This run uses the ASAP7 PDK with modified .lib files. The gates' delay, capacitance and power values were changed, so the results differ from those of the original ASAP7. The other PDK files (.lef, .gds, wire RC) are unchanged.

<file path="src/rtl/seq_alu.sv">
// rtl/seq_alu.sv - sequential ALU with valid/ready handshake and shift-add multiply
// One operation in flight; result and flags held in DONE until the consumer takes them.
module seq_alu #(
  parameter int WIDTH  = 8,
  parameter int MUL_EN = 1
) (
  input  logic             clk,
  input  logic             rst_n,
  input  logic             in_valid,
  output logic             in_ready,
  input  logic [WIDTH-1:0] a,
  input  logic [WIDTH-1:0] b,
  input  logic [2:0]       signal,
  output logic             out_valid,
  input  logic             out_ready,
  output logic [WIDTH-1:0] out,
  output logic             zero,
  output logic             carry,
  output logic             overflow
);

  localparam int CW = $clog2(WIDTH);
  localparam int MSB = WIDTH - 1;

  typedef enum logic [1:0] {IDLE, MUL, DONE} state_t;

  state_t state, state_next;

  logic [WIDTH-1:0]   res_q;
  logic               carry_q;
  logic               ovf_q;
  logic [2*WIDTH-1:0] acc_q;
  logic [2*WIDTH-1:0] mcand_q;
  logic [WIDTH-1:0]   mplier_q;
  logic [CW-1:0]      cnt_q;

  logic [WIDTH:0]     sum;
  logic [WIDTH-1:0]   alu_res;
  logic               alu_c;
  logic               alu_v;
  logic [2*WIDTH-1:0] acc_next;
  logic               start_mul;
  logic               mul_last;

  // Single-cycle datapath works on the live inputs; its result is captured at accept.
  always_comb begin
    sum     = '0;
    alu_res = '0;
    alu_c   = 1'b0;
    alu_v   = 1'b0;
    case (signal)
      3'b000: alu_res = a & b;
      3'b001: alu_res = a | b;
      3'b100: alu_res = a ^ b;
      3'b101: alu_res = ~(a | b);
      3'b010: begin
        sum     = {1'b0, a} + {1'b0, b};
        alu_res = sum[WIDTH-1:0];
        alu_c   = sum[WIDTH];
        alu_v   = (a[MSB] == b[MSB]) && (alu_res[MSB] != a[MSB]);
      end
      3'b110: begin
        sum     = {1'b0, a} + {1'b0, ~b} + (WIDTH+1)'(1);
        alu_res = sum[WIDTH-1:0];
        alu_c   = sum[WIDTH];
        alu_v   = (a[MSB] != b[MSB]) && (alu_res[MSB] != a[MSB]);
      end
      3'b111: alu_res = {{(WIDTH-1){1'b0}}, ($signed(a) < $signed(b))};
      default: ;
    endcase
  end

  assign start_mul = (signal == 3'b011) && (MUL_EN != 0);
  assign mul_last  = (cnt_q == CW'(WIDTH - 1));
  assign acc_next  = mplier_q[0] ? (acc_q + mcand_q) : acc_q;

  always_comb begin
    state_next = state;
    case (state)
      IDLE:    if (in_valid) state_next = start_mul ? MUL : DONE;
      MUL:     if (mul_last) state_next = DONE;
      DONE:    if (out_ready) state_next = IDLE;
      default: state_next = IDLE;
    endcase
  end

  always_ff @(posedge clk or negedge rst_n) begin
    if (!rst_n) begin
      state    <= IDLE;
      res_q    <= '0;
      carry_q  <= 1'b0;
      ovf_q    <= 1'b0;
      acc_q    <= '0;
      mcand_q  <= '0;
      mplier_q <= '0;
      cnt_q    <= '0;
    end else begin
      state <= state_next;
      case (state)
        IDLE: begin
          if (in_valid) begin
            res_q    <= alu_res;
            carry_q  <= alu_c;
            ovf_q    <= alu_v;
            acc_q    <= '0;
            mcand_q  <= {{WIDTH{1'b0}}, a};
            mplier_q <= b;
            cnt_q    <= '0;
          end
        end
        MUL: begin
          acc_q    <= acc_next;
          mcand_q  <= mcand_q << 1;
          mplier_q <= mplier_q >> 1;
          cnt_q    <= cnt_q + CW'(1);
          // Final iteration latches the product so DONE presents it directly.
          if (mul_last) begin
            res_q   <= acc_next[WIDTH-1:0];
            carry_q <= |acc_next[2*WIDTH-1:WIDTH];
            ovf_q   <= 1'b0;
          end
        end
        default: ;
      endcase
    end
  end

  assign in_ready  = (state == IDLE);
  assign out_valid = (state == DONE);
  assign out       = out_valid ? res_q : '0;
  assign zero      = out_valid && (res_q == '0);
  assign carry     = out_valid && carry_q;
  assign overflow  = out_valid && ovf_q;

endmodule

</file>
<file path="config.mk">
export PLATFORM = asap7
export DESIGN_NAME = seq_alu
export DESIGN_NICKNAME = d
export VERILOG_FILES = /design/src/rtl/seq_alu.sv
export SDC_FILE = /design/constraint.sdc
export NUM_CORES = 1
export LEC_CHECK = 0
export ABC_CLOCK_PERIOD_IN_PS = 530
export BUFFER_PORTS_ARGS = -buffer_cell BUFx2_ASAP7_75t_R
export CAP_MARGIN = 20
export CELL_PAD_IN_SITES_DETAIL_PLACEMENT = 1
export CELL_PAD_IN_SITES_GLOBAL_PLACEMENT = 1
export CORE_AREA = 1 1 10.8 18.3
export CORNER = TC
export CTS_CLUSTER_DIAMETER = 25
export DETAILED_ROUTE_END_ITERATION = 8
export DIE_AREA = 0 0 11.8 19.3
export PLACE_DENSITY_LB_ADDON = 0.08
export SLEW_MARGIN = 15
export SYNTH_ARGS = -nofsm -noshare
export SYNTH_HDL_FRONTEND = slang
export SYNTH_SLANG_ARGS = --single-unit
export TC_NLDM_LIB_FILES = /design/modified/asap7sc7p5t_AO_RVT_TT_nldm_211120.lib /design/modified/asap7sc7p5t_INVBUF_RVT_TT_nldm_220122.lib /design/modified/asap7sc7p5t_OA_RVT_TT_nldm_211120.lib /design/modified/asap7sc7p5t_SIMPLE_RVT_TT_nldm_211120.lib /design/modified/asap7sc7p5t_SEQ_RVT_TT_nldm_220123.lib
</file>
<file path="constraint.sdc">
# times in ps, capacitances in fF
create_clock -name clk -period 530 [get_ports clk]
set_input_delay 53 -clock clk [delete_from_list [all_inputs] [get_ports clk]]
set_output_delay 53 -clock clk [all_outputs]
set_load 2 [all_outputs]
</file>
<file path="asap7_excerpts/config.mk">
# Some lines of asap7/config.mk
# The design's config.mk overrides what is set with ?=.
export DONT_USE_CELLS          = *x1p*_ASAP7* *xp*_ASAP7*
export DONT_USE_CELLS          += SDF* ICG*
export IO_PLACER_H             ?= M4
export IO_PLACER_V             ?= M5
export MIN_ROUTING_LAYER       ?= M2
export MIN_CLK_ROUTING_LAYER   ?= M4
export MAX_ROUTING_LAYER       ?= M7
</file>
<file path="asap7_excerpts/tech.lef">
# Some lines of asap7/lef/asap7_tech_1x_201209.lef
LAYER M1
  TYPE ROUTING ;
  DIRECTION VERTICAL ;
  PITCH 0.036 ;
  WIDTH 0.018 ;
END M1
LAYER M2
  TYPE ROUTING ;
  DIRECTION HORIZONTAL ;
  WIDTH 0.018 ;
  PITCH 0.045 0.036 ;
END M2
LAYER M3
  TYPE ROUTING ;
  DIRECTION VERTICAL ;
  PITCH 0.036 ;
  WIDTH 0.018 ;
END M3
LAYER M4
  TYPE ROUTING ;
  DIRECTION HORIZONTAL ;
  PITCH 0.048 ;
  WIDTH 0.024 ;
END M4
LAYER M5
  TYPE ROUTING ;
  DIRECTION VERTICAL ;
  PITCH 0.048 ;
  WIDTH 0.024 ;
END M5
LAYER M6
  TYPE ROUTING ;
  DIRECTION HORIZONTAL ;
  PITCH 0.064 ;
  WIDTH 0.032 ;
END M6
LAYER M7
  TYPE ROUTING ;
  DIRECTION VERTICAL ;
  PITCH 0.064 ;
  WIDTH 0.032 ;
  TYPE ROUTING ;
  DIRECTION VERTICAL ;
END M7
# Some lines of asap7/lef/asap7sc7p5t_28_R_1x_220121a.lef
SITE asap7sc7p5t
  CLASS CORE ;
  SIZE 0.054 BY 0.270 ;
END asap7sc7p5t
</file>
<file path="asap7_excerpts/setRC.tcl">
# Some lines of asap7/setRC.tcl
# kohm/um and fF/um, for estimates until the routed wires are extracted.
set_layer_rc -layer M2 -resistance 4.62311E-02 -capacitance 1.84542E-01
set_layer_rc -layer M3 -resistance 3.63251E-02 -capacitance 1.53955E-01
set_layer_rc -layer M4 -resistance 2.03083E-02 -capacitance 1.89434E-01
set_layer_rc -layer M5 -resistance 1.93005E-02 -capacitance 1.71593E-01
set_layer_rc -layer M6 -resistance 1.18619E-02 -capacitance 1.76146E-01
set_layer_rc -layer M7 -resistance 1.25311E-02 -capacitance 1.47030E-01
set_wire_rc -signal -resistance 3.23151E-02 -capacitance 1.73323E-01
set_wire_rc -clock -resistance 5.13971E-02 -capacitance 1.44549E-01
</file>
<file path="asap7_excerpts/modified/cells.lib">
/* modified .lib (not the original values) */
/* Excerpt of the modified library that the flow read. Cells: for some kinds of gate, the type with
   the most total area after synthesis of run 1. Some cells of the worst setup path after layout of
   run 1 are included. Delay tables are given for some arcs of that path, cut to the rows and
   columns near its slews and loads. Where several tables fit an arc's edges, the slowest sets its
   delay; tables that set no delay on this path are left out. The other tables are samples, cut to
   their first index points. All files have the units and conditions of the first. Everything else
   is left out. */
/* /design/modified/asap7sc7p5t_AO_RVT_TT_nldm_211120.lib (modified) */
library (asap7sc7p5t_AO_RVT_TT_nldm_211120) {
  delay_model : table_lookup;
  capacitive_load_unit (1,ff);
  leakage_power_unit : "1pW";
  time_unit : "1ps";
  voltage_unit : "1V";
  input_threshold_pct_fall : 50;
  input_threshold_pct_rise : 50;
  nom_voltage : 0.7;
  output_threshold_pct_fall : 50;
  output_threshold_pct_rise : 50;
  slew_lower_threshold_pct_fall : 10;
  slew_lower_threshold_pct_rise : 10;
  slew_upper_threshold_pct_fall : 90;
  slew_upper_threshold_pct_rise : 90;
  lu_table_template (delay_template_7x7_x1) {
    variable_1 : input_net_transition;
    variable_2 : total_output_net_capacitance;
  }
  cell (AO211x2_ASAP7_75t_R) {
    area : 0.23328;
    pin (Y) {
      direction : output;
      function : "(A1 * A2) + (B) + (C)";
      timing () {
        related_pin : "B";
        timing_sense : positive_unate;
        timing_type : combinational;
        when : "(A1 * !A2 * !C)";
        cell_fall (delay_template_7x7_x1) {
          index_1 ("10, 20, 40");
          index_2 ("1.44, 2.88");
          values ( \
            "26.9391, 30.6825", \
            "29.6362, 33.3682", \
            "34.3283, 38.1342" \
          );
        }
      }
    }
    pin (A1) {
      direction : input;
      capacitance : 0.642303;
      rise_capacitance : 0.631705;
      fall_capacitance : 0.642303;
    }
    pin (A2) {
      direction : input;
      capacitance : 0.605197;
      rise_capacitance : 0.599803;
      fall_capacitance : 0.605197;
    }
    pin (B) {
      direction : input;
      capacitance : 0.582295;
      rise_capacitance : 0.57257;
      fall_capacitance : 0.582295;
    }
    pin (C) {
      direction : input;
      capacitance : 0.610507;
      rise_capacitance : 0.610507;
      fall_capacitance : 0.609213;
    }
  }
  cell (AO32x1_ASAP7_75t_R) {
    area : 0.11664;
    leakage_power () {
      value : 176.043;
    }
    pin (Y) {
      direction : output;
      function : "(A1 * A2 * A3) + (B1 * B2)";
    }
    pin (A1) {
      direction : input;
      capacitance : 0.356703;
      rise_capacitance : 0.353943;
      fall_capacitance : 0.356703;
    }
    pin (A2) {
      direction : input;
      capacitance : 0.295979;
      rise_capacitance : 0.295979;
      fall_capacitance : 0.293359;
    }
    pin (A3) {
      direction : input;
      capacitance : 0.330382;
      rise_capacitance : 0.330382;
      fall_capacitance : 0.327346;
    }
    pin (B1) {
      direction : input;
      capacitance : 0.314566;
      rise_capacitance : 0.314566;
      fall_capacitance : 0.314556;
    }
    pin (B2) {
      direction : input;
      capacitance : 0.284804;
      rise_capacitance : 0.284804;
      fall_capacitance : 0.280787;
    }
  }
}
/* /design/modified/asap7sc7p5t_INVBUF_RVT_TT_nldm_220122.lib (modified) */
library (asap7sc7p5t_INVBUF_RVT_TT_nldm_211120) {
  lu_table_template (delay_template_7x7_x1) {
    variable_1 : input_net_transition;
    variable_2 : total_output_net_capacitance;
  }
  power_lut_template (power_template_7x7_x1) {
    variable_1 : input_transition_time;
    variable_2 : total_output_net_capacitance;
  }
  cell (BUFx2_ASAP7_75t_R) {
    area : 0.0729;
    leakage_power () {
      value : 294.68;
    }
    pin (Y) {
      direction : output;
      function : "A";
      timing () {
        related_pin : "A";
        timing_sense : positive_unate;
        timing_type : combinational;
        cell_rise (delay_template_7x7_x1) {
          index_1 ("5, 10, 20");
          index_2 ("1.44, 2.88, 5.76");
          values ( \
            "22.795, 27.258, 35.3002", \
            "25.1878, 29.557, 37.7466", \
            "29.5362, 33.935, 41.9417" \
          );
        }
      }
      internal_power () {
        related_pin : "A";
        rise_power (power_template_7x7_x1) {
          index_1 ("5, 10");
          index_2 ("1.44, 2.88");
          values ( \
            "0.156414, 0.163894", \
            "0.153133, 0.159992" \
          );
        }
      }
    }
    pin (A) {
      direction : input;
      capacitance : 0.475508;
      rise_capacitance : 0.475508;
      fall_capacitance : 0.475465;
    }
  }
  cell (INVx1_ASAP7_75t_R) {
    area : 0.04374;
    leakage_power () {
      value : 78.273;
    }
    pin (Y) {
      direction : output;
      function : "!A";
    }
    pin (A) {
      direction : input;
      capacitance : 0.663323;
      rise_capacitance : 0.663323;
      fall_capacitance : 0.663022;
    }
  }
  cell (INVx2_ASAP7_75t_R) {
    area : 0.05832;
    pin (Y) {
      direction : output;
      function : "!A";
      timing () {
        related_pin : "A";
        timing_sense : negative_unate;
        timing_type : combinational;
        cell_rise (delay_template_7x7_x1) {
          index_1 ("40, 80");
          index_2 ("1.44, 2.88, 5.76");
          values ( \
            "24.5337, 33.1378, 45.8885", \
            "33.0411, 44.9503, 62.8655" \
          );
        }
      }
    }
    pin (A) {
      direction : input;
      capacitance : 1.27631;
      rise_capacitance : 1.27631;
      fall_capacitance : 1.27502;
    }
  }
}
/* /design/modified/asap7sc7p5t_OA_RVT_TT_nldm_211120.lib (modified) */
library (asap7sc7p5t_OA_RVT_TT_nldm_211120) {
  lu_table_template (delay_template_7x7_x1) {
    variable_1 : input_net_transition;
    variable_2 : total_output_net_capacitance;
  }
  cell (OA211x2_ASAP7_75t_R) {
    area : 0.11664;
    leakage_power () {
      value : 278.865;
    }
    pin (Y) {
      direction : output;
      function : "(A1 * B * C) + (A2 * B * C)";
      timing () {
        related_pin : "A2";
        timing_sense : positive_unate;
        timing_type : combinational;
        cell_fall (delay_template_7x7_x1) {
          index_1 ("10, 20, 40");
          index_2 ("1.44, 2.88, 5.76");
          values ( \
            "53.6058, 60.0583, 70.4008", \
            "58.3434, 64.7888, 75.1445", \
            "69.2, 75.5655, 85.9256" \
          );
        }
      }
    }
    pin (A1) {
      direction : input;
      capacitance : 0.463687;
      rise_capacitance : 0.458967;
      fall_capacitance : 0.463687;
    }
    pin (A2) {
      direction : input;
      capacitance : 0.491063;
      rise_capacitance : 0.490818;
      fall_capacitance : 0.491063;
    }
    pin (B) {
      direction : input;
      capacitance : 0.374121;
      rise_capacitance : 0.374121;
      fall_capacitance : 0.368172;
    }
    pin (C) {
      direction : input;
      capacitance : 0.384231;
      rise_capacitance : 0.384231;
      fall_capacitance : 0.376063;
    }
  }
}
/* /design/modified/asap7sc7p5t_SIMPLE_RVT_TT_nldm_211120.lib (modified) */
library (asap7sc7p5t_SIMPLE_RVT_TT_nldm_211120) {
  lu_table_template (delay_template_7x7_x1) {
    variable_1 : input_net_transition;
    variable_2 : total_output_net_capacitance;
  }
  power_lut_template (power_template_7x7_x1) {
    variable_1 : input_transition_time;
    variable_2 : total_output_net_capacitance;
  }
  cell (AND3x1_ASAP7_75t_R) {
    area : 0.08748;
    leakage_power () {
      value : 124.942;
    }
    pin (Y) {
      direction : output;
      function : "(A * B * C)";
      timing () {
        related_pin : "A";
        timing_sense : positive_unate;
        timing_type : combinational;
        cell_rise (delay_template_7x7_x1) {
          index_1 ("5, 10, 20");
          index_2 ("0.72, 1.44");
          values ( \
            "21.6842, 25.4287", \
            "22.967, 26.7584", \
            "25.8044, 29.4869" \
          );
        }
      }
    }
    pin (A) {
      direction : input;
      capacitance : 0.583857;
      rise_capacitance : 0.583211;
      fall_capacitance : 0.583857;
    }
    pin (B) {
      direction : input;
      capacitance : 0.547485;
      rise_capacitance : 0.547485;
      fall_capacitance : 0.53569;
    }
    pin (C) {
      direction : input;
      capacitance : 0.546767;
      rise_capacitance : 0.546767;
      fall_capacitance : 0.533884;
    }
  }
  cell (FAx1_ASAP7_75t_R) {
    area : 0.20412;
    pin (CON) {
      direction : output;
      function : "(!A * !B) + (!A * !CI) + (!B * !CI)";
      timing () {
        related_pin : "A";
        timing_sense : negative_unate;
        timing_type : combinational;
        when : "(!B * CI)";
        cell_fall (delay_template_7x7_x1) {
          index_1 ("20, 40, 80");
          index_2 ("0.72, 1.44, 2.88, 5.76");
          values ( \
            "21.7063, 26.5943, 36.3401, 55.6169", \
            "26.4463, 31.8998, 41.9894, 61.2899", \
            "33.384, 39.9737, 51.6285, 72.3972" \
          );
        }
      }
    }
    pin (SN) {
      direction : output;
      function : "(A * B * !CI) + (A * !B * CI) + (!A * B * CI) + (!A * !B * !CI)";
    }
    pin (A) {
      direction : input;
      capacitance : 1.6808;
      rise_capacitance : 1.67743;
      fall_capacitance : 1.6808;
    }
    pin (B) {
      direction : input;
      capacitance : 1.83697;
      rise_capacitance : 1.83619;
      fall_capacitance : 1.83697;
    }
    pin (CI) {
      direction : input;
      capacitance : 1.3749;
      rise_capacitance : 1.37292;
      fall_capacitance : 1.3749;
    }
  }
  cell (MAJx2_ASAP7_75t_R) {
    area : 0.13122;
    leakage_power () {
      value : 369.685;
    }
    pin (Y) {
      direction : output;
      function : "(A * B) + (A * C) + (B * C)";
    }
    pin (A) {
      direction : input;
      capacitance : 0.549809;
      rise_capacitance : 0.549474;
      fall_capacitance : 0.549809;
    }
    pin (B) {
      direction : input;
      capacitance : 1.03749;
      rise_capacitance : 1.02927;
      fall_capacitance : 1.03749;
    }
    pin (C) {
      direction : input;
      capacitance : 0.882289;
      rise_capacitance : 0.882289;
      fall_capacitance : 0.881524;
    }
  }
  cell (NAND2x1_ASAP7_75t_R) {
    area : 0.08748;
    leakage_power () {
      value : 130.467;
    }
    pin (Y) {
      direction : output;
      function : "(!A) + (!B)";
    }
    pin (A) {
      direction : input;
      capacitance : 0.881263;
      rise_capacitance : 0.881263;
      fall_capacitance : 0.849034;
    }
    pin (B) {
      direction : input;
      capacitance : 0.881395;
      rise_capacitance : 0.88007;
      fall_capacitance : 0.881395;
    }
  }
  cell (NAND3x1_ASAP7_75t_R) {
    area : 0.16038;
    pin (Y) {
      direction : output;
      function : "(!A) + (!B) + (!C)";
      timing () {
        related_pin : "C";
        timing_sense : negative_unate;
        timing_type : combinational;
        cell_rise (delay_template_7x7_x1) {
          index_1 ("20, 40");
          index_2 ("0.72, 1.44");
          values ( \
            "32.6706, 37.5811", \
            "44.195, 49.9796" \
          );
        }
      }
    }
    pin (A) {
      direction : input;
      capacitance : 1.15129;
      rise_capacitance : 1.15032;
      fall_capacitance : 1.15129;
    }
    pin (B) {
      direction : input;
      capacitance : 1.12169;
      rise_capacitance : 1.12169;
      fall_capacitance : 1.07438;
    }
    pin (C) {
      direction : input;
      capacitance : 1.07512;
      rise_capacitance : 1.07512;
      fall_capacitance : 1.02334;
    }
  }
  cell (NOR2x1_ASAP7_75t_R) {
    area : 0.08748;
    leakage_power () {
      value : 163.305;
    }
    pin (Y) {
      direction : output;
      function : "(!A * !B)";
      timing () {
        related_pin : "A";
        timing_sense : negative_unate;
        timing_type : combinational;
        cell_rise (delay_template_7x7_x1) {
          index_1 ("5, 10");
          index_2 ("0.72, 1.44, 2.88");
          values ( \
            "16.0483, 20.8997, 30.457", \
            "18.6483, 23.538, 33.145" \
          );
        }
      }
    }
    pin (A) {
      direction : input;
      capacitance : 0.811102;
      rise_capacitance : 0.780632;
      fall_capacitance : 0.811102;
    }
    pin (B) {
      direction : input;
      capacitance : 0.823916;
      rise_capacitance : 0.823916;
      fall_capacitance : 0.821915;
    }
  }
  cell (OR3x1_ASAP7_75t_R) {
    area : 0.08748;
    leakage_power () {
      value : 169.913;
    }
    pin (Y) {
      direction : output;
      function : "(A) + (B) + (C)";
      timing () {
        related_pin : "A";
        timing_sense : positive_unate;
        timing_type : combinational;
        cell_fall (delay_template_7x7_x1) {
          index_1 ("10, 20, 40");
          index_2 ("1.44, 2.88");
          values ( \
            "31.5966, 37.7544", \
            "34.5726, 40.723", \
            "40.348, 46.5649" \
          );
        }
      }
    }
    pin (A) {
      direction : input;
      capacitance : 0.490952;
      rise_capacitance : 0.490952;
      fall_capacitance : 0.489212;
    }
    pin (B) {
      direction : input;
      capacitance : 0.459041;
      rise_capacitance : 0.449647;
      fall_capacitance : 0.459041;
    }
    pin (C) {
      direction : input;
      capacitance : 0.459279;
      rise_capacitance : 0.449008;
      fall_capacitance : 0.459279;
    }
  }
  cell (TIEHIx1_ASAP7_75t_R) {
    area : 0.04374;
    leakage_power () {
      value : 2.08686;
    }
    pin (H) {
      direction : output;
      function : "1";
    }
  }
  cell (XNOR2x2_ASAP7_75t_R) {
    area : 0.16038;
    leakage_power () {
      value : 425.767;
    }
    pin (Y) {
      direction : output;
      function : "(A * B) + (!A * !B)";
      timing () {
        related_pin : "B";
        timing_sense : negative_unate;
        timing_type : combinational;
        when : "!A";
        cell_fall (delay_template_7x7_x1) {
          index_1 ("10, 20");
          index_2 ("1.44, 2.88");
          values ( \
            "38.106, 41.98", \
            "40.9149, 44.8148" \
          );
        }
      }
      internal_power () {
        related_pin : "B";
        when : "!A";
        rise_power (power_template_7x7_x1) {
          index_1 ("5, 10");
          index_2 ("1.44, 2.88");
          values ( \
            "0.617011, 0.626887", \
            "0.612022, 0.621489" \
          );
        }
      }
    }
    pin (A) {
      direction : input;
      capacitance : 0.84621;
      rise_capacitance : 0.842502;
      fall_capacitance : 0.84621;
    }
    pin (B) {
      direction : input;
      capacitance : 0.818103;
      rise_capacitance : 0.818103;
      fall_capacitance : 0.72712;
    }
  }
}
/* /design/modified/asap7sc7p5t_SEQ_RVT_TT_nldm_220123.lib (modified) */
library (asap7sc7p5t_SEQ_RVT_TT_nldm_220123) {
  lu_table_template (delay_template_7x7) {
    variable_1 : input_net_transition;
    variable_2 : total_output_net_capacitance;
  }
  power_lut_template (passive_power_template_7x1) {
    variable_1 : input_transition_time;
  }
  cell (DFFASRHQNx1_ASAP7_75t_R) {
    area : 0.37908;
    leakage_power () {
      value : 678.104;
    }
    pin (QN) {
      direction : output;
      function : "IQN";
      timing () {
        related_pin : "CLK";
        timing_sense : non_unate;
        timing_type : rising_edge;
        cell_fall (delay_template_7x7) {
          index_1 ("10, 20, 40");
          index_2 ("2.88, 5.76, 11.52");
          values ( \
            "81.3556, 97.2019, 122.713", \
            "85.3213, 101.17, 126.684", \
            "92.0092, 107.863, 133.394" \
          );
        }
      }
    }
    pin (CLK) {
      direction : input;
      capacitance : 0.36569;
      rise_capacitance : 0.36569;
      fall_capacitance : 0.364266;
      internal_power () {
        when : "(!D * !RESETN * !SETN * !QN)";
        rise_power (passive_power_template_7x1) {
          index_1 ("5, 10");
          values ( \
            "0.226962, 0.224492" \
          );
        }
      }
    }
    pin (D) {
      direction : input;
      capacitance : 0.443726;
      rise_capacitance : 0.443726;
      fall_capacitance : 0.441416;
    }
    pin (RESETN) {
      direction : input;
      capacitance : 0.584434;
      rise_capacitance : 0.584434;
      fall_capacitance : 0.582486;
    }
    pin (SETN) {
      direction : input;
      capacitance : 0.852766;
      rise_capacitance : 0.85102;
      fall_capacitance : 0.852766;
    }
    ff (IQN,IQNN) {
      clear : "!SETN";
      clocked_on : "CLK";
      next_state : "!D";
      preset : "!RESETN";
    }
  }
}
</file>
The following results are with the modified .lib, not the original.
### Yosys cells after proc, flatten, opt, wreduce, memory -nomap -nowiden

Index checks and enable logic that the tools add are counted.
Widths: inputs -> output; s select.

| cells by class | value |
|---|---|
| add/subtract/negate cells | 5 |
| order comparisons | 1 |
| equal/unequal tests | 17 |
| multiplexer cells | 27 |
| bitwise operators | 5 |
| reduce and logical (&&, ||, !) cells | 13 |

Operator list:

| kind | count |
|---|---|
| $pmux 16 s2 | 2 |
| $pmux 8 s7 | 1 |
| $mux 16 | 3 |
| $mux 8 | 4 |
| $pmux 8 s2 | 2 |
| $add 8x8->9 | 2 |
| $add 16x16->16 | 1 |
| $not 8->8 | 2 |
| $eq 3x3->1 const B | 5 |
| $add 9x1->9 const B | 1 |
| $and 8x8->8 | 1 |
| $logic_not 8->1 | 1 |
| $lt 8x8->1 | 1 |
| $mux 2 | 4 |
| $or 8x8->8 | 1 |
| $pmux 1 s2 | 4 |
| $reduce_or 8->1 | 1 |
| $xor 8x8->8 | 1 |
| $eq 3x2->1 const B | 2 |
| $pmux 2 s3 | 1 |
| $pmux 3 s2 | 1 |
| $reduce_and 3->1 | 2 |
| $logic_and 1x1->1 | 5 |
| $mux 1 | 4 |
| 13 further kinds | 16 |

| storage, ports and cells | value |
|---|---|
| register bits | 55 |
| logic and storage cells | 76 |

### Depth between registers and ports, before layout

Gate-level depths: netlist of run 1.

| logic depth | value |
|---|---|
| depth after elaboration | 8 |
| depth in mapped cells | 16 |

### Worst setup path after synthesis of run 1

OpenSTA, ideal clock, no wires.

| timing | value |
|---|---|
| kind | input-to-reg |
| start | in b[0] |
| end | reg res_q[7] |
| data arrival time | 502.2 ps |
| required time | 507.8 ps |
| setup slack | 5.6 ps |
| cell stages on the path | 16 |
| path buffers | 1 |
| cell sequence | AND2x2 -> FAx1 -> INVx1 -> MAJx2 -> MAJx2 -> INVx1 -> FAx1 -> MAJx2 -> MAJx2 -> NOR2x1 -> AO21x1 -> AO32x1 -> AND2x2 -> AO221x1 -> AO221x1 -> BUFx2 |

| on the way | value |
|---|---|
| word-level cells in the longest chain between the ends | 6 |
| elaborated cells between the ends (all ways) | 7 |

Ends and longest elaborated chain:

| what | line | text |
|---|---|---|
| start: declaration | 12 | `input logic [WIDTH-1:0] b,` |
| $not 8->8 | 63 | `sum = {1'b0, a} + {1'b0, ~b} + (WIDTH+1)'(1);` |
| $add 8x8->9 | 63 |  |
| $add 9x1->9 | 63 |  |
| $pmux 8 s7 (*) | 51 | `case (signal)` |
| $mux 8 (*) | 101 | `if (in_valid) begin` |
| $pmux 8 s2 (*) | 99 | `case (state)` |
| end signal: assignment | 102 | `res_q <= alu_res;` |
| end signal: assignment | 118 | `res_q <= acc_next[WIDTH-1:0];` |
| end: declaration | 29 | `logic [WIDTH-1:0] res_q;` |

Mark *: on every way between the ends. The rest lies on a longest branch, timed or not. The select of a mux whose other input is x is not followed.
A chain may end at the register's enable or synchronous reset.

### Worst setup path in the final report of run 1

| timing | value |
|---|---|
| start | reg acc_q[1] |
| end | reg carry_q |

| on the way | value |
|---|---|
| word-level cells in the longest chain between the ends | 5 |

Ends and longest elaborated chain:

| what | line | text |
|---|---|---|
| start: declaration | 32 | `logic [2*WIDTH-1:0] acc_q;` |
| start signal: assignment | 112 | `acc_q <= acc_next;` |
| $add 16x16->16 | 75 | `assign acc_next = mplier_q[0] ? (acc_q + mcand_q) : acc_q;` |
| $mux 16 | 75 |  |
| $reduce_or 8->1 | 119 | `carry_q <= \|acc_next[2*WIDTH-1:WIDTH];` |
| $mux 1 | 117 | `if (mul_last) begin` |
| $pmux 1 s2 | 99 |  |
| end signal: assignment | 103 | `carry_q <= alu_c;` |
| end signal: assignment | 119 |  |
| end: declaration | 30 | `logic carry_q;` |

No other way between the ends. The select of a mux whose other input is x is not followed.

### Use of the excerpt's cells after synthesis of run 1

Instances and area:

| library cell | count | area of all instances (um^2) |
|---|---|---|
| DFFASRHQNx1 | 55 | 20.849 |
| XNOR2x2 | 29 | 4.651 |
| BUFx2 | 59 | 4.301 |
| MAJx2 | 31 | 4.068 |
| OA211x2 | 24 | 2.799 |
| AND3x1 | 30 | 2.624 |
| INVx1 | 60 | 2.624 |
| AO32x1 | 22 | 2.566 |
| OR3x1 | 28 | 2.449 |
| NAND2x1 | 20 | 1.750 |
| NOR2x1 | 18 | 1.575 |
| FAx1 | 7 | 1.429 |
| AO211x2 | 5 | 1.166 |
| NAND3x1 | 1 | 0.160 |
| TIEHIx1 | 1 | 0.044 |
| types not in the excerpt (29) | 179 | 20.660 |
| all cells | 569 | 73.716 |

### Worst setup path after layout of run 1, arc by arc

Loads are pin plus wire capacitance. Wire resistance can move a delay away from a plain table lookup.

| start of the path | value |
|---|---|
| kind | reg-to-reg |
| clock arrival at the launching flip-flop | 78.6 ps |

Arcs:

| library cell | arc | transitions | wire delay to the input (ps) | slew at the input (ps) | fanout | load capacitance (fF) | arc delay (ps) |
|---|---|---|---|---|---|---|---|
| DFFASRHQNx1 | CLK to QN | rise to fall | 0.0 | 36.5 | 4 | 3.48 | 94.0 |
| INVx2 | A to Y | fall to rise | 0.3 | 50.7 | 2 | 2.27 | 32.2 |
| FAx1 | A to CON | rise to fall | 0.2 | 37.3 | 2 | 2.15 | 36.1 |
| MAJx2 | C to Y | fall to fall | 0.3 | 49.8 | 2 | 2.64 | 48.2 |
| OA211x2 | A2 to Y | fall to fall | 0.6 | 19.4 | 2 | 1.46 | 58.1 |
| AO211x2 | B to Y | fall to fall | 0.2 | 25.1 | 2 | 2.04 | 32.3 |
| AO21x1 | A2 to Y | fall to fall | 0.3 | 14.3 | 2 | 2.75 | 31.3 |
| NAND3x1 | C to Y | fall to rise | 0.7 | 26.0 | 1 | 0.62 | 35.4 |
| AO21x1 | A2 to Y | rise to rise | 0.1 | 35.1 | 1 | 1.04 | 27.7 |
| XNOR2x2 | B to Y | rise to fall | 0.1 | 15.3 | 2 | 1.37 | 39.4 |
| OR3x1 | A to Y | fall to fall | 0.1 | 12.6 | 1 | 1.97 | 34.4 |
| OA31x2 | A1 to Y | fall to fall | 0.5 | 21.8 | 1 | 0.71 | 42.5 |

| at the end point | value |
|---|---|
| data arrival time | 593.5 ps |
| required time | 604.1 ps |
| setup slack | 10.6 ps |

The following results are with the modified .lib, not the original.
==> run metrics, run 1 <==
Crit Path Category=flop to flop; gr ovfl total=0; core area=166 µm²; Yosys top cell area share=0.283; syn_area_per_cell=0.130 µm²; via density per instance=7.01; Layout Area Growth over Synthesis=9.55%; Max Slew Vio Count=0; first-pass detailed-route iteration total=4; Post-Route WL=1790 µm; die span in y=19.3 µm; row cnt=63; Tcrit/Tclk final=0.980; sequential area share after synthesis=0.283; buffer depth of the longest clock path=2; first-pass GRT wire length=2790 µm; R2R Setup Slk=11 ps; Initial Util=0.443; Worst EP arrival=593 ps; Peak VDD IR=4.70 mV; Synth Cell Area=73.7 µm²; Worst-Skew Late Latency=80 ps; critical path endpoint category=flop; Final Total Pwr=677 µW; clock root buffer=BUFx4; Synth Instances=569; Sink Count=55; run status=finished, final reports clean; Tmin final=519 ps; critical path required time=604 ps; footprint of the multi-input gates=44.8 µm²; # diodes=0; M2 WL=555 µm; Final Skew=5.22 ps; number of max-cap violations=0; number of fill cells=1164; average routed wire per standard cell=2.36 µm; Hold Fails Final Rpt=0; dominant cell type by area after synthesis=DFFASRHQNx1; worst relative slew slack=0.394; WHS=15.1 ps; GRT Resource Usage Total=0.0986; Max Fclk=1.93 GHz; Async S/R FF share, synth=1.00; clock-pin transition on the worst setup and hold timing paths=37 ps; CP Max Fanout=4; Synth Flop Type=DFFASRHQNx1; Die X=11.8 µm; crit start category=flop; die area=228 µm²; PwrDens=8380 mW/mm²; synth top area cells=DFFASRHQNx1, XNOR2x2, BUFx2, MAJx2, XOR2x2; I/O Buffers=35; M3 WL=1140 µm; DRC viols=0; share of layout cells above drive strength 1=0.394; flops & latches, synth=55; RSZ-0062 raised after global routing=no; # nets final=662; Hold Crit Class=primary input to flop; pre-CTS WS=-0.560 ps; HPWL Detailed=1420 µm; final std cells w/o fill=758; Yosys cell types=44; placed instance count=745; total CTS buffers=5; M4 WL post-DR=68 µm; detailed-route via count=5317; ANT nets after route=0; Final GP Congestion=0.539; vias in the first global route=5297; Leak=109 nW; Setup WS post-layout=10.6 ps; Ys Warns=1; CTS tree=built; FF/Latch Area=20.8 µm²; Total Neg Setup Slack=0 ps; worst slew pin tran=194 ps; largest net degree at the start of global routing=56; H-tree Lvls=2; Iter 0 DRT Violations=157; Finish-stage setup viols=0; Boundary Pins=36
[per-stage QoR]
stage	util	cell area, µm²
3_3_place_gp	0.479	79.6
2_1_floorplan	-	76.1
5_1_grt	0.486	80.8
6_report	0.486	80.8
3_5_place_dp	0.479	79.6
4_1_cts	0.483	80.4
[synth_stat cells (18+ instances only)]
| cell | instances |
|---|---|
| INVx1 | 60 |
| AOI21x1 | 18 |
| AND2x2 | 23 |
| NOR2x1 | 18 |
| AO21x1 | 28 |
| NAND2x1 | 20 |
| AO32x1 | 22 |
| BUFx2 | 59 |
| DFFASRHQNx1 | 55 |
| OR3x1 | 28 |
| OA211x2 | 24 |
| AND3x1 | 30 |
| XOR2x2 | 21 |
| XNOR2x2 | 29 |
| MAJx2 | 31 |
[routing by layer]
layer / GRT usage / share of wire
M5: 0.0204 / 0.016
M6: 0 / 0
M2: 0.172 / 0.31
M4: 0.0132 / 0.038
M7: 0 / 0
M3: 0.259 / 0.63
[cell usage in the layout (no fill, tap or decap), types with 10 or more instances in the layout]
cell type and instances:
BUFx3 36, TIEHIx1 55, XOR2x2 21, AND2x2 23, DFFASRHQNx1 55, AO21x1 28
MAJx2 31, OR3x1 28, AOI21x1 18, XNOR2x2 29, AO32x1 22, OA21x2 17
OA211x2 24, INVx1 58, OAI21x1 10, NAND2x1 20, NOR2x1 18, BUFx2 36
AND3x1 30
[final timing paths]
kind	cells after the start	start	endpoint
setup / recovery	11	acc_q[1]	carry_q
setup reg to reg	11	acc_q[1]	carry_q
min in group asynchronous	2	rst_n	mcand_q[13]
max in group asynchronous	2	rst_n	ovf_q
hold / removal	2	b[7]	mplier_q[7]
hold reg to reg	1	mplier_q[1]	mplier_q[1]
[worst max-delay path: stages (launching register included)]
cell         delay (ps)
DFFASRHQNx1          94
INVx2                32
FAx1                 36
MAJx2                48
OA211x2              58
AO211x2              32
AO21x1               31
NAND3x1              35
AO21x1               28
XNOR2x2              39
OR3x1                34
OA31x2               43
[state kept, by name, summed over array words and instances (netlist names)]
signal and count:
acc_q 16, mcand_q 16, mplier_q 8, res_q 8, cnt_q 3, state 2, carry_q 1, ovf_q 1
[cells by family (layout without fill, tap and decap cells)]
kind of cell             count (synthesis)  count (layout)  synth area share
XOR/XNOR                                52              52             0.114
AND/OR/NAND/NOR                        143             143             0.176
adder cells (fa/ha/maj)                 38              38            0.0746
other                                    1              55          0.000593
flip-flops                              55              55             0.283
AO/OA/AOI/OAI                          150             150             0.243
buffers and inverters                  130             139             0.109
[layout make-up]
cell class | instances | share of cell area
Clock buffer | 5 | 0.00632
Inverter | 60 | 0.0329
Tap cell | 126 | 0.0455
Multi-Input combinational cell | 383 | 0.554
Clock inverter | 2 | 0.00162
Timing Repair Buffer | 72 | 0.0715
Tie cell | 55 | 0.0298
Sequential cell | 55 | 0.258
[power by group]
group | switching (mW) | internal (mW) | total, mW
Combinational | 0.197 | 0.251 | 0.447
Sequential | 0.0422 | 0.135 | 0.177
Clock | 0.0350 | 0.0169 | 0.0519
Total | 0.274 | 0.402 | 0.677
[repair_timing]
| item | CTS | global route |
|---|---|---|
| endpoints found under the hold margin | 1 | 0 |
| setup endpoints to repair | 1 | 1 |
| resized for setup | 0 | 2 |
| cloned | 0 | 0 |
| hold buffers | 1 | 0 |
| setup buffers | 1 | 4 |
Power figures use the tool's default switching activity.
==> run 2, diff against run 1 <==
--- a/config.mk
+++ b/config.mk
@@ -8,7 +8,7 @@
 export ABC_CLOCK_PERIOD_IN_PS = 530
 export BUFFER_PORTS_ARGS = -buffer_cell BUFx2_ASAP7_75t_R
 export CAP_MARGIN = 20
-export CELL_PAD_IN_SITES_DETAIL_PLACEMENT = 1
+export CELL_PAD_IN_SITES_DETAIL_PLACEMENT = 0
 export CELL_PAD_IN_SITES_GLOBAL_PLACEMENT = 1
 export CORE_AREA = 1 1 10.8 18.3
 export CORNER = TC
The following results are with the modified .lib, not the original.
==> run 2 against run 1 <==
Compared with the run above:
- clock skew is 0.19 ps lower
- clock power is 18% higher
- combinational power hardly changed
- clock-buffer cell count is 2 higher
- hold slack worse by 8.3 ps
- critical path depth stayed put
- core utilization is 0.070 points higher
==> run metrics, run 2 (synthesis gave the netlist of run 1 again) <==
run status=finished, final reports clean; Iter 0 DRT Violations=132; share of layout cells above drive strength 1=0.392; placed instance count=745; Tmin final=518 ps; Final GP Congestion=0.539; Final Skew=5.02 ps; Sink Count=55; I/O Buffers=35; GRT Resource Usage Total=0.0933; crit start category=flop; Max Fclk=1.93 GHz; die area=228 µm²; final core utilization=0.486; Post-Route WL=1690 µm; max incr delay on CP=89 ps; CTS tree=built; Hold Fails Final Rpt=0; Die X=11.8 µm; Largest regs=acc_q x16, mcand_q x16; Leak=109 nW; pre-CTS WS=0.154 ps; row cnt=63; most common cell after layout, fill and taps aside=INVx1; buffer depth of the longest clock path=2; commonest non-fill, non-tap cells in the layout=INVx1, DFFASRHQNx1, TIEHIx1; die span in y=19.3 µm; ANT nets after route=0; Worst-Skew Late Latency=81 ps; core area=166 µm²; CP cell instances=INVx1 -> FAx1 -> MAJx2 -> OA211x2 -> AO211x2 -> AO21x1 -> NAND3x1 -> AO21x1 -> XNOR2x2 -> OR3x1 -> OA31x2; CP Max Fanout=4; vias in the first global route=5030; critical path buffer and inverter count=1; clock root buffer=BUFx4; Worst EP arrival=595 ps; RSZ-0062 raised after global routing=no; HPWL Detailed=1320 µm; WP depth=11; M3 WL=1030 µm; via density per instance=7.00; CP top delay family=compound AO/OA/AOI/OAI gates; Peak VDD IR=3.82 mV; number of fill cells=889; detailed-route via count=5307; total CTS buffers=5; Total Neg Setup Slack=0 ps; Finish-stage setup viols=0; # nets final=661; Boundary Pins=36; worst slew pin tran=215 ps; clock-pin transition on the worst setup and hold timing paths=38 ps; first-pass detailed-route iteration total=4; Layout Area Growth over Synthesis=9.71%; worst relative slew slack=0.327; number of max-cap violations=0; final std cells w/o fill=758; gr ovfl total=0; critical path required time=606 ps; Crit Path Category=flop to flop; Hold Crit Class=primary input to asynchronous set/reset pin; Tcrit/Tclk final=0.978; # diodes=0; H-tree Lvls=2; Setup WS post-layout=11.8 ps; Max Slew Vio Count=0; slowest CP cell=DFFASRHQNx1; FF-to-FF path depth=11; Initial Util=0.443; M2 WL=542 µm; most frequent CP cell=AO21x1; critical path endpoint category=flop; first-pass GRT wire length=2650 µm; largest net degree at the start of global routing=56; WHS=6.85 ps; DRC viols=0; PwrDens=8420 mW/mm²; average routed wire per standard cell=2.23 µm; M4 WL post-DR=85 µm
## run 2: final timing paths
kind / start / end / slack [ps]
worst max register to register: mcand_q[1] / carry_q / 12
worst min register to register: mplier_q[1] / mplier_q[1] / 62
max in group asynchronous: rst_n / mcand_q[8] / 463
worst min-delay path: rst_n / mcand_q[13] / 7
worst max-delay path: mcand_q[1] / carry_q / 12
min in group clk: b[7] / mplier_q[7] / 13
## run 2: worst reg2reg max path, delay by kind of cell, from the launching register on
| kind | cells | stage delay (ps) |
|---|---|---|
| fa+ha+maj | 2 | 89 |
| buf+inv | 1 | 39 |
| xor+xnor | 1 | 39 |
| compound gates | 5 | 189 |
| flops | 1 | 89 |
| simple gates | 2 | 69 |
## run 2: area by class of cell
cell class                      instances  area [µm²]  share of cell area
Clock buffer                            7       0.787             0.00973
Clock inverter                          1      0.0729            0.000901
Inverter                               60        2.64              0.0326
Multi-Input combinational cell        383        44.8               0.553
Sequential cell                        55        20.8               0.258
Tap cell                              126        3.67              0.0454
Tie cell                               55        2.41              0.0297
Timing Repair Buffer                   71        5.69              0.0703
## run 2: power breakdown
group / switching (mW) / internal [mW]
sequential: 0.0408 / 0.135
combinational: 0.195 / 0.249
clock: 0.0362 / 0.0251
## run 2: through the flow
step / power (mW) / cell area [µm²]
2_1_floorplan: 0.566 / 76.1
3_3_place_gp: 0.616 / 79.6
3_5_place_dp: 0.617 / 79.6
4_1_cts: 0.680 / 80.6
5_1_grt: 0.711 / 80.9
6_report: 0.681 / 80.9
## run 2: routing by layer
| layer | vias up | global-route usage | share of wire |
|---|---|---|---|
| M5 | 0 | 0.0199 | 0.018 |
| M2 | 3101 | 0.174 | 0.32 |
| M1 | 2007 | - | - |
| M4 | 19 | 0.0150 | 0.050 |
| M3 | 180 | 0.234 | 0.61 |
| M7 | - | 0 | 0 |
| M6 | 0 | 0 | 0 |
## run 2: what timing repair did
item,CTS,global route
setup buffers,1,3
hold buffers,1,0
endpoints found under the hold margin,3,0
gates resized for setup,0,1
endpoints found under the setup margin,1,1
==> run 3, diff against run 2 <==
--- a/config.mk
+++ b/config.mk
@@ -16,6 +16,7 @@
 export DETAILED_ROUTE_END_ITERATION = 8
 export DIE_AREA = 0 0 11.8 19.3
 export PLACE_DENSITY_LB_ADDON = 0.08
+export SETUP_SLACK_MARGIN = 50.0
 export SLEW_MARGIN = 15
 export SYNTH_ARGS = -nofsm -noshare
 export SYNTH_HDL_FRONTEND = slang
The following results are with the modified .lib, not the original.
==> run 3 against run 2 <==
Compared with the run above:
- sequential cell count unchanged
- core utilization up 0.24 points
- non-clock buffer count up 2
- global-route usage up 0.28 points
- fmax up 5.2%
- sequential power about the same
- via count up 0.49%
- register-to-register slack better by 26 ps
- combinational power up 0.9%
- largest cell class unchanged
==> run metrics, run 3 (synthesis gave the netlist of run 1 again) <==
run status=finished, final reports clean; Leak=111 nW; die span in y=19.3 µm; CTS tree=built; FF-to-FF path depth=11; critical path endpoint category=flop; share of layout cells above drive strength 1=0.397; die area=228 µm²; RSZ-0062 raised after global routing=yes; vias in the first global route=5153; CP top delay family=compound AO/OA/AOI/OAI gates; Final GP Congestion=0.554; # nets final=663; commonest non-fill, non-tap cells in the layout=INVx1, DFFASRHQNx1, TIEHIx1; Tcrit/Tclk final=0.929; CP cell instances=INVx2 -> FAx1 -> MAJx2 -> OA211x2 -> AO211x2 -> NAND2x1 -> XNOR2x2 -> AND2x2 -> XNOR2x2 -> OR5x1 -> OA31x2; Iter 0 DRT Violations=103; Peak VDD IR=2.21 mV; gr ovfl total=0; DRC viols=0; H-tree Lvls=2; total CTS buffers=5; core area=166 µm²; Finish-stage setup viols=0; # diodes=0; largest net degree at the start of global routing=40; CP Max Fanout=5; R2R Setup Slk=37 ps; clock-pin transition on the worst setup and hold timing paths=37 ps; ANT nets after route=0; Max Fclk=2.03 GHz; Boundary Pins=36; Layout Area Growth over Synthesis=10.2%; cts hold-fix bufs=0; Initial Util=0.443; HPWL Detailed=1420 µm; GRT Resource Usage Total=0.0961; Sink Count=55; WP depth=11; RR Endpoint=carry_q; Final Skew=5.97 ps; I/O Buffers=35; number of max-cap violations=0; worst relative slew slack=0.312; WHS=5.74 ps; first-pass GRT wire length=2700 µm; most frequent CP cell=XNOR2x2; reg-to-reg startpoint=mcand_q[1]; Worst-Skew Late Latency=79 ps; first-pass detailed-route iteration total=3; critical path required time=605 ps; via density per instance=7.02; row cnt=63; Hold Fails Final Rpt=0; crit start category=flop; worst slew pin tran=220 ps; average routed wire per standard cell=2.35 µm; slowest CP cell=DFFASRHQNx1; buffer depth of the longest clock path=2; Hold Crit Class=primary input to asynchronous set/reset pin; most common cell after layout, fill and taps aside=INVx1; Tmin final=493 ps; PwrDens=8470 mW/mm²; Worst EP arrival=567 ps; Die X=11.8 µm; Final Total Pwr=688 µW; Post-Route WL=1790 µm; max incr delay on CP=97 ps; critical path buffer and inverter count=1; clock root buffer=BUFx4; Crit Path Category=flop to flop; Max Slew Vio Count=0; Largest regs=acc_q x16, mcand_q x16; detailed-route via count=5333; number of fill cells=956
## run 3: changes by cell type in the layout (fill, tap and decap cells not counted), sizes merged
cell	delta
BUF	+2
## run 3: area by class of cell
type	count	area, µm²	area share
Clock buffer	7	0.860	0.0106
Timing Repair Buffer	73	5.88	0.0723
Tap cell	126	3.67	0.0452
Inverter	60	2.65	0.0327
Clock inverter	1	0.0729	0.000897
Multi-Input combinational cell	383	44.9	0.552
Tie cell	55	2.41	0.0296
Sequential cell	55	20.8	0.257
## run 3: what timing repair did
item                       in CTS  in global routing
pin swaps                       6                  3
setup buffers                   7                  0
gates resized for setup         0                  1
setup endpoints to repair       2                  3
## run 3: worst max path at each step
stage / slack, ps / endpoint / startpoint
after floorplan: 26 / res_q[7] / b[0]
after global placement: 4 / res_q[7] / a[0]
after detailed placement: -0.4 / res_q[7] / a[0]
after CTS: 38 / carry_q / mcand_q[1]
after global routing: 28 / carry_q / acc_q[0]
final: 37 / carry_q / mcand_q[1]
## run 3: through the flow
stage	cells	utilization	setup slack, ps	TNS [ps]	cell area (µm²)
after detailed placement	745	0.479	-0.351	-0.351	79.7
after floorplan	623	-	26.2	0	76.2
final	760	0.489	37.5	0	81.3
after global placement	745	0.479	3.88	0	79.7
after global routing	760	0.489	28.0	0	81.3
after CTS	760	0.488	37.7	0	81.2
## run 3: worst register-to-register path: cells and delay by family, from the launching register on
kind	cells	stage delay, ps
adder cells (fa/ha/maj)	2	77
buffers and inverters	1	30
AND/OR/NAND/NOR	3	85
flip-flops	1	97
AO/OA/AOI/OAI	3	130
XOR/XNOR	2	70
## run 3: where the power goes
part | internal [mW] | switching, mW | total, mW
Combinational | 0.251 | 0.197 | 0.448
Clock | 0.0276 | 0.0344 | 0.0620
Sequential | 0.135 | 0.0435 | 0.179
## run 3: metal layers
metal,GRT usage,routed length (µm),up-vias
M7,0,0,-
M6,0,0,0
M5,0.0217,42,0
M4,0.00982,62,29
M3,0.262,1160,187
M2,0.157,523,3106
M1,-,-,2011
